[src/rtl/rom_playback_sequencer.sv]
// Paces audio ROM playback at one word per DIVIDE_BY clocks; capture lands ROM_LATENCY+1 clocks after the tick.
// A captured sample waits in sample_out until write_ready; an unconsumed sample is overwritten and counted.
module rom_playback_sequencer #(
    parameter int DIVIDE_BY   = 1250,
    parameter int ROM_SIZE    = 52612,
    parameter int ADDR_W      = 16,
    parameter int ROM_LATENCY = 2
) (
    input  logic              clk,
    input  logic              reset_n,
    input  logic              play,
    input  logic              loop,
    output logic [ADDR_W-1:0] rom_addr,
    input  logic [15:0]       rom_q,
    input  logic              write_ready,
    output logic              write,
    output logic [23:0]       sample_out,
    output logic              busy,
    output logic              done,
    output logic [7:0]        overrun_cnt
);

    localparam int                CNT_W     = (DIVIDE_BY > 1) ? $clog2(DIVIDE_BY) : 1;
    localparam logic [CNT_W-1:0]  CNT_LAST  = CNT_W'(DIVIDE_BY - 1);
    localparam logic [ADDR_W-1:0] ADDR_LAST = ADDR_W'(ROM_SIZE - 1);
    localparam logic [1:0]        LAT_LAST  = 2'(ROM_LATENCY - 1);

    typedef enum logic [1:0] {IDLE, WAIT_TICK, FETCH, DONE} state_t;

    state_t            state_q, state_d;
    logic [CNT_W-1:0]  count_q, count_d;
    logic [1:0]        lat_q, lat_d;
    logic [ADDR_W-1:0] addr_q, addr_d;
    logic              pending_q, pending_d;
    logic [23:0]       sample_q, sample_d;
    logic [7:0]        overrun_q, overrun_d;
    logic              tick;
    logic              capture;

    always_ff @(posedge clk or negedge reset_n) begin
        if (!reset_n) begin
            state_q   <= IDLE;
            count_q   <= '0;
            lat_q     <= '0;
            addr_q    <= '0;
            pending_q <= 1'b0;
            sample_q  <= '0;
            overrun_q <= '0;
        end else begin
            state_q   <= state_d;
            count_q   <= count_d;
            lat_q     <= lat_d;
            addr_q    <= addr_d;
            pending_q <= pending_d;
            sample_q  <= sample_d;
            overrun_q <= overrun_d;
        end
    end

    assign tick = (count_q == CNT_LAST);

    always_comb begin
        state_d = state_q;
        count_d = count_q;
        lat_d   = lat_q;
        addr_d  = addr_q;
        capture = 1'b0;
        case (state_q)
            IDLE: begin
                count_d = '0;
                lat_d   = '0;
                addr_d  = '0;
                if (play) state_d = WAIT_TICK;
            end
            WAIT_TICK: begin
                count_d = tick ? '0 : count_q + 1'b1;
                if (!play) begin
                    state_d = IDLE;
                    addr_d  = '0;
                    count_d = '0;
                end else if (tick) begin
                    state_d = FETCH;
                    lat_d   = '0;
                end
            end
            FETCH: begin
                // Counter keeps running through the fetch so the sample period stays exact.
                count_d = tick ? '0 : count_q + 1'b1;
                lat_d   = lat_q + 1'b1;
                if (lat_q == LAT_LAST) begin
                    capture = 1'b1;
                    lat_d   = '0;
                    if (!play) begin
                        state_d = IDLE;
                        addr_d  = '0;
                        count_d = '0;
                    end else if (addr_q != ADDR_LAST) begin
                        state_d = WAIT_TICK;
                        addr_d  = addr_q + 1'b1;
                    end else if (loop) begin
                        state_d = WAIT_TICK;
                        addr_d  = '0;
                    end else begin
                        state_d = DONE;
                        count_d = '0;
                    end
                end
            end
            DONE: begin
                count_d = '0;
                if (!play) begin
                    state_d = IDLE;
                    addr_d  = '0;
                end
            end
            default: state_d = IDLE;
        endcase
    end

    always_comb begin
        write     = pending_q & write_ready;
        pending_d = capture | (pending_q & ~write);
        sample_d  = capture ? {rom_q, 8'h00} : sample_q;
        overrun_d = overrun_q;
        // A capture coinciding with a write is a clean hand-over, not an overrun.
        if (capture && pending_q && !write && overrun_q != 8'hFF)
            overrun_d = overrun_q + 8'd1;
    end

    assign rom_addr    = addr_q;
    assign sample_out  = sample_q;
    assign busy        = (state_q == WAIT_TICK) || (state_q == FETCH);
    assign done        = (state_q == DONE);
    assign overrun_cnt = overrun_q;

endmodule

[config.mk]
export PLATFORM = ihp-sg13g2
export DESIGN_NAME = rom_playback_sequencer
export DESIGN_NICKNAME = d
export VERILOG_FILES = /design/src/rtl/rom_playback_sequencer.sv
export SDC_FILE = /design/constraint.sdc
export NUM_CORES = 1
export LEC_CHECK = 0
export ABC_AREA = 1
export ABC_CLOCK_PERIOD_IN_PS = 1550
export BUFFER_PORTS_ARGS = -buffer_cell sg13g2_buf_2
export CORE_MARGIN = 20
export CORE_UTILIZATION = 30
export CTS_BUF_LIST = sg13g2_buf_16
export DETAILED_ROUTE_END_ITERATION = 8
export GPL_TIMING_DRIVEN = 0
export HOLD_SLACK_MARGIN = 0.1
export PLACE_DENSITY = 0.54
export SETUP_SLACK_MARGIN = 0.05
export SLEW_MARGIN = 20
export SYNTH_ARGS = -nofsm -noshare
export SYNTH_HDL_FRONTEND = slang
export SYNTH_SLANG_ARGS = --single-unit
[constraint.sdc]
create_clock -name clk -period 1.55 [get_ports clk]
set_clock_uncertainty 0.1 [all_clocks]
set_input_delay 0.31 -clock clk [delete_from_list [all_inputs] [get_ports clk]]
set_output_delay 0.31 -clock clk [all_outputs]
set_load 0.1 [all_outputs]
==> results.yml, run 1 <==
route:
  drt_wl_total_mm: 9.77
  postRouteAntennaNets: 0
  drt-vias-per-instance: 5.41
  wl_per_cell_um: 24.2
  vias: 2184
  wl_metal2_mm: 5.26
  drt_iter0_markers: 66
  dr.pass1.iters: 4
  routed-wl-metal4_um: 127
  drc_errors: 0
  routed-wl-metal3_mm: 4.38
setup_path:
  worstPathRequired_ps: 1490
  cp-start-kind: "flop"
  r2r-end: "rom_addr[15]"
  crit_path_end: "rom_addr[15]"
  arrival_ps: 1300
  worstRegToRegCells: 9
  criticalPathCategory: "reg2reg"
  crit_fanout: 5
  reg2reg_slack_ps: 190
  startpoint: "rom_addr[0]"
  cp-end-kind: "flop"
  r2r_start: "rom_addr[0]"
logic_synthesis:
  avgSynthCellArea_um2: 16.6
  syn-instance-count: 297
  synth_top_flop_cell: "dfrbpq_1"
  synth_top_area_share_pct: 55.5
  ys_seq_area_share_pct: 55.5
  synth_area_um2: 4940
  synth_cell_type_count: 28
  ys_ff_latch: 56
  synth_largest_area_cell: "dfrbpq_1"
  synth.area.top_cells: "dfrbpq_1 (56%), nor2_1 (6.2%), mux2_1 (5.9%), nor3_1 (4.8%), inv_1 (4.4%)"
  yosysWarnings: 1
pwr:
  finalPower_mw: 5.74
  power.density_nw_per_um2: 924
  peakVddDrop_uv: 6860
  p_leak_nw: 644
sta:
  finalHoldViolations: 0
  max_slew.worst_pin.slew_ps: 246
  tns_ps: 0
  drv_fanout: 0
  final-max-slew-violation-count: 0
  rsz0062_at_grt: "yes"
  setup_violations: 0
  slew_headroom_pct: 90.2
  fmax_mhz: 736
  min_period_ps: 1360
  finalCritPeriodShare_pct: 87.7
floorplanning:
  initial_core_util_pct: 30.9
  die_x_um: 168
  num_io_pins: 72
  fp.dieArea_um2: 28300
  taps: 0
  core_region_area_um2: 16000
  rows: 33
  die_h_um: 168
clock_network:
  holdBufCountCts: 0
  clkTransAtPathRegs_ps: 20
  cts-root-buf: "buf_16"
  clockBufferDepth: 2
  clock_sinks: 56
  cts_max_level: 3
  cts_tree: "built"
  cts_buffers: 9
  clk_latency_ps: 170
grt:
  grt_pass1_vias: 2288
  groute.usage.overall_pct: 4.68
  antenna_found_initial: 0
  grt_max_degree: 9
  grt_pass1_wl_mm: 14.8
  grt-ovfl-total: 0
finish:
  final_nets: 420
  area_growth_pct: 25.6
  final_cells: 404
  final_common_cell: "buf_2"
  drive_gt1_share_pct: 29.7
  layout_common_cells: "buf_2 (64), inv_1 (47), nor2_1 (42)"
  final_util_pct: 38.8
  diodes: 0
  fillers: 1012
placement:
  portBuffers: 63
  place_inst: 379
  routabilityCongestion: 0.511
  dp_hpwl_mm: 7.82
hold_path:
  hp-class: "reg2reg"
flow_run:
  cap_viol_max_count: 0
status:
  status: "completed"
layer usage:
layer	GRT usage [%]	vias to the layer above	part of all wire (%)
Metal4	0.0806	0	1.3
Metal5	0	-	0
Metal3	7.63	21	45
Metal1	-	1196	-
Metal2	11.5	967	54
flip-flops by register name (all words and copies together), names as in the netlist:
signal	flops
sample_out	16
state_q	2
pending_q	1
rom_addr	16
lat_q	2
count_q	11
overrun_cnt	8
metrics by stage:
| stage | cell area, µm² | setup WS [ps] | hold slack [ps] |
|---|---|---|---|
| 2_1_floorplan | 5020 | 73.1 | 156 |
| 3_3_place_gp | 5590 | 37.4 | 165 |
| 3_5_place_dp | 5670 | -87.3 | 172 |
| 4_1_cts | 6120 | 76.3 | 180 |
| 5_1_grt | 6210 | 32.2 | 191 |
| 6_report | 6210 | 191 | 176 |
critical path: stages (launching register included):
cell	delay, ps
dfrbpq_2	210
nand2_2	70
nor2_2	90
nand3_1	160
buf_1	130
nor3_2	100
nand3_1	100
nor3_1	130
a21oi_1	90
nor2_1	70
layout make-up:
cell class	count	area (µm²)	share of cell area, %
clock buffer	9	408	6.58
tie	8	58.1	0.936
clock inverter	7	38.1	0.614
multi-input combinational	186	1860	30.0
buffer	10	79.8	1.29
inverter	44	258	4.15
timing repair buffer	84	733	11.8
sequential	56	2770	44.6
where the power goes:
part | total, mW | internal, mW | switching [mW]
Combinational | 1.91 | 0.450 | 1.46
Sequential | 2.54 | 2.41 | 0.131
Clock | 1.28 | 0.858 | 0.426
repair_timing:
action,4_1_cts,5_1_grt
resized for setup,2,4
pin swaps,0,3
cloned,0,0
setup buffers,0,9
endpoints found under the setup margin,12,27
synthesized netlist by cell type (4+ instances only):
library cell	number
dfrbpq_1	56
nand4_1	4
inv_1	40
buf_1	9
a21oi_1	12
nor3_1	26
mux2_1	16
o21ai_1	9
nand2_1	22
nand3_1	9
xnor2_1	5
nor2_2	8
nor2_1	42
nor2b_1	8
nand2_2	11
worst min path at each step:
stage             start  endpoint  slack, ps  cells after the start
6_report       lat_q[1]  lat_q[1]        180                      2
5_1_grt        lat_q[1]  lat_q[1]        190                      2
4_1_cts        lat_q[1]  lat_q[1]        180                      2
3_5_place_dp   lat_q[1]  lat_q[1]        170                      2
3_3_place_gp   lat_q[1]  lat_q[1]        170                      2
2_1_floorplan  lat_q[1]  lat_q[1]        160                      2
logic make-up after synthesis:
| logic type | Yosys count | share of synthesized area [%] |
|---|---|---|
| AO/OA/AOI/OAI | 23 | 4.33 |
| flip-flops | 56 | 55.5 |
| XOR/XNOR | 7 | 2.06 |
| multiplexers | 16 | 5.88 |
| AND/OR/NAND/NOR | 140 | 25.2 |
| buffers and inverters | 54 | 6.83 |
| other | 1 | 0.147 |
No activity file was read; power rests on OpenSTA's default activity.
==> inputs of run 2 (changes only) <==
--- a/config.mk
+++ b/config.mk
@@ -8,6 +8,7 @@
 export ABC_AREA = 1
 export ABC_CLOCK_PERIOD_IN_PS = 1550
 export BUFFER_PORTS_ARGS = -buffer_cell sg13g2_buf_2
+export CORE_ASPECT_RATIO = 1.5
 export CORE_MARGIN = 20
 export CORE_UTILIZATION = 30
 export CTS_BUF_LIST = sg13g2_buf_16
==> results.yml, run 2 (synthesis gave the netlist of run 1 again) <==
placement:
  place_inst: 380
  routabilityCongestion: 0.547
  portBuffers: 63
  dp_hpwl_mm: 8.04
  pre_cts_slack_ps: -103
  placed_area_um2: 5680
sta:
  min_period_ps: 1380
  drv_fanout: 0
  finalHoldViolations: 0
  finalCritPeriodShare_pct: 88.8
  rsz0062_at_grt: "no"
  setup_violations: 0
  final-max-slew-violation-count: 0
  setup_ws_ps: 174
  slew_headroom_pct: 90.3
  tns_ps: 0
  max_slew.worst_pin.slew_ps: 244
  fmax_mhz: 727
floorplanning:
  initial_core_util_pct: 31.4
  core_region_area_um2: 15700
  fp.dieArea_um2: 28500
  taps: 0
  die_x_um: 145
  num_io_pins: 72
  die_h_um: 197
  rows: 40
route:
  drc_errors: 0
  drt_iter0_markers: 76
  dr.pass1.iters: 4
  wl_per_cell_um: 25.0
  drt_wl_total_mm: 10.1
  drt-vias-per-instance: 5.49
  postRouteAntennaNets: 0
  vias: 2211
setup_path:
  critPathTopFamily: "buffers and inverters"
  cp-start-kind: "flop"
  worstRegToRegCells: 10
  worst-path-buf-inv: 5
  cp-end-kind: "flop"
  r2r_start: "state_q[0]"
  reg2reg_slack_ps: 170
  arrival_ps: 1320
  path_cells: "inv_4, nand2_2, inv_1, nand2_1, buf_4, buf_4, nor3_2, buf_1, nand3_1, xnor2_1"
  crit_fanout: 8
  critPathMostFrequentCell: "buf_4"
  worstPathRequired_ps: 1490
  crit_slowest_cell: "dfrbpq_2"
  r2r-end: "overrun_cnt[3]"
  criticalPathCategory: "reg2reg"
  slowest_delay_ps: 220
finish:
  seqCellArea_um2: 2770
  final_cells: 403
  fillers: 1008
  final_common_cell: "buf_2"
  diodes: 0
  multiInputGateArea_um2: 1850
  layout_common_cells: "buf_2 (64), inv_1 (47), nor2_1 (42)"
  drive_gt1_share_pct: 29.8
  final_area_um2: 6200
  area_growth_pct: 25.4
  final_nets: 419
pwr:
  switchingPower_mw: 2.03
  power.density_nw_per_um2: 928
  peakVddDrop_uv: 10500
  comb_power_share_pct: 33.5
  seqPwrFrac_pct: 44.2
  p_clk_share_pct: 22.3
  cell_internal_pwr_mw: 3.72
  p_leak_nw: 626
  swShare_pct: 35.3
hold_path:
  whs_path_depth: 2
  min_to: "lat_q[1]"
  min_from: "lat_q[1]"
  hp-class: "reg2reg"
grt:
  grt_pass1_vias: 2276
  antenna_found_initial: 0
  grt-ovfl-total: 0
  grt_pass1_wl_mm: 15.1
  groute.usage.overall_pct: 4.81
  grt_max_degree: 9
clock_network:
  clkTransAtPathRegs_ps: 20
  cts_tree: "built"
  cts_buffers: 9
  cts_max_level: 3
  clock_sinks: 56
  clk_latency_ps: 160
  holdBufCountCts: 0
  cts-root-buf: "buf_16"
  clockBufferDepth: 2
flow_run:
  cap_viol_max_count: 0
status:
  status: "completed"
[run 2: changes by cell type in the layout (fill, tap and decap cells not counted)]
| cell | delta |
|---|---|
| nor3_1 | +1 |
| buf_1 | -2 |
| buf_4 | +1 |
| nor3_2 | -1 |
[run 2: layout make-up]
cell class              count  share of cell area (%)
repair buffers             83                    11.8
clock buffers               9                    6.59
plain buffers              10                    1.29
multi-input cells         186                    29.9
tie cells                   8                   0.937
clock inverters             7                   0.615
inverters                  44                    4.16
flip-flops and latches     56                    44.7
[run 2: repair_timing]
| action | CTS | global route |
|---|---|---|
| setup endpoints to repair | 13 | 23 |
| gates resized for setup | 2 | 3 |
| pin swaps | 0 | 3 |
| setup buffers | 0 | 7 |
[run 2: metrics by stage]
step | hold slack [ps] | utilization [%] | power [mW]
floorplan | 156 | - | 4.06
global placement | 166 | 35.5 | 4.48
detailed placement | 172 | 36.1 | 4.50
CTS | 181 | 38.9 | 5.80
global route | 198 | 39.4 | 5.96
finish | 175 | 39.4 | 5.75
[run 2: how the worst max path moves through the flow]
stage / startpoint / to / depth (start not counted)
after global placement: play / rom_addr[9] / 7
after CTS: state_q[0] / overrun_cnt[2] / 11
final: state_q[0] / overrun_cnt[3] / 10
after detailed placement: state_q[0] / sample_out[18] / 9
after global routing: rom_addr[7] / rom_addr[1] / 8
after floorplan: rom_addr[9] / rom_addr[15] / 8
[run 2: power groups by stage]
stage | combinational, mW | clock [mW] | sequential [mW]
floorplan | 0.673 | 0 | 3.38
global placement | 1.93 | 0 | 2.55
detailed placement | 1.94 | 0 | 2.56
CTS | 1.95 | 1.31 | 2.54
global route | 2.03 | 1.35 | 2.58
finish | 1.93 | 1.28 | 2.54
[run 2: tightest hold or removal path, cell delays in order, from the launching register on]
cell	delay, ps
dfrbpq_1	180
inv_1	30
a21oi_1	30
[run 2: layer usage]
layer | up-vias | track usage (%) | routed length, µm
Metal5 | - | 0 | 0
Metal4 | 0 | 0 | 76
Metal3 | 21 | 7.06 | 4220
Metal2 | 992 | 12.9 | 5770
Metal1 | 1198 | - | -
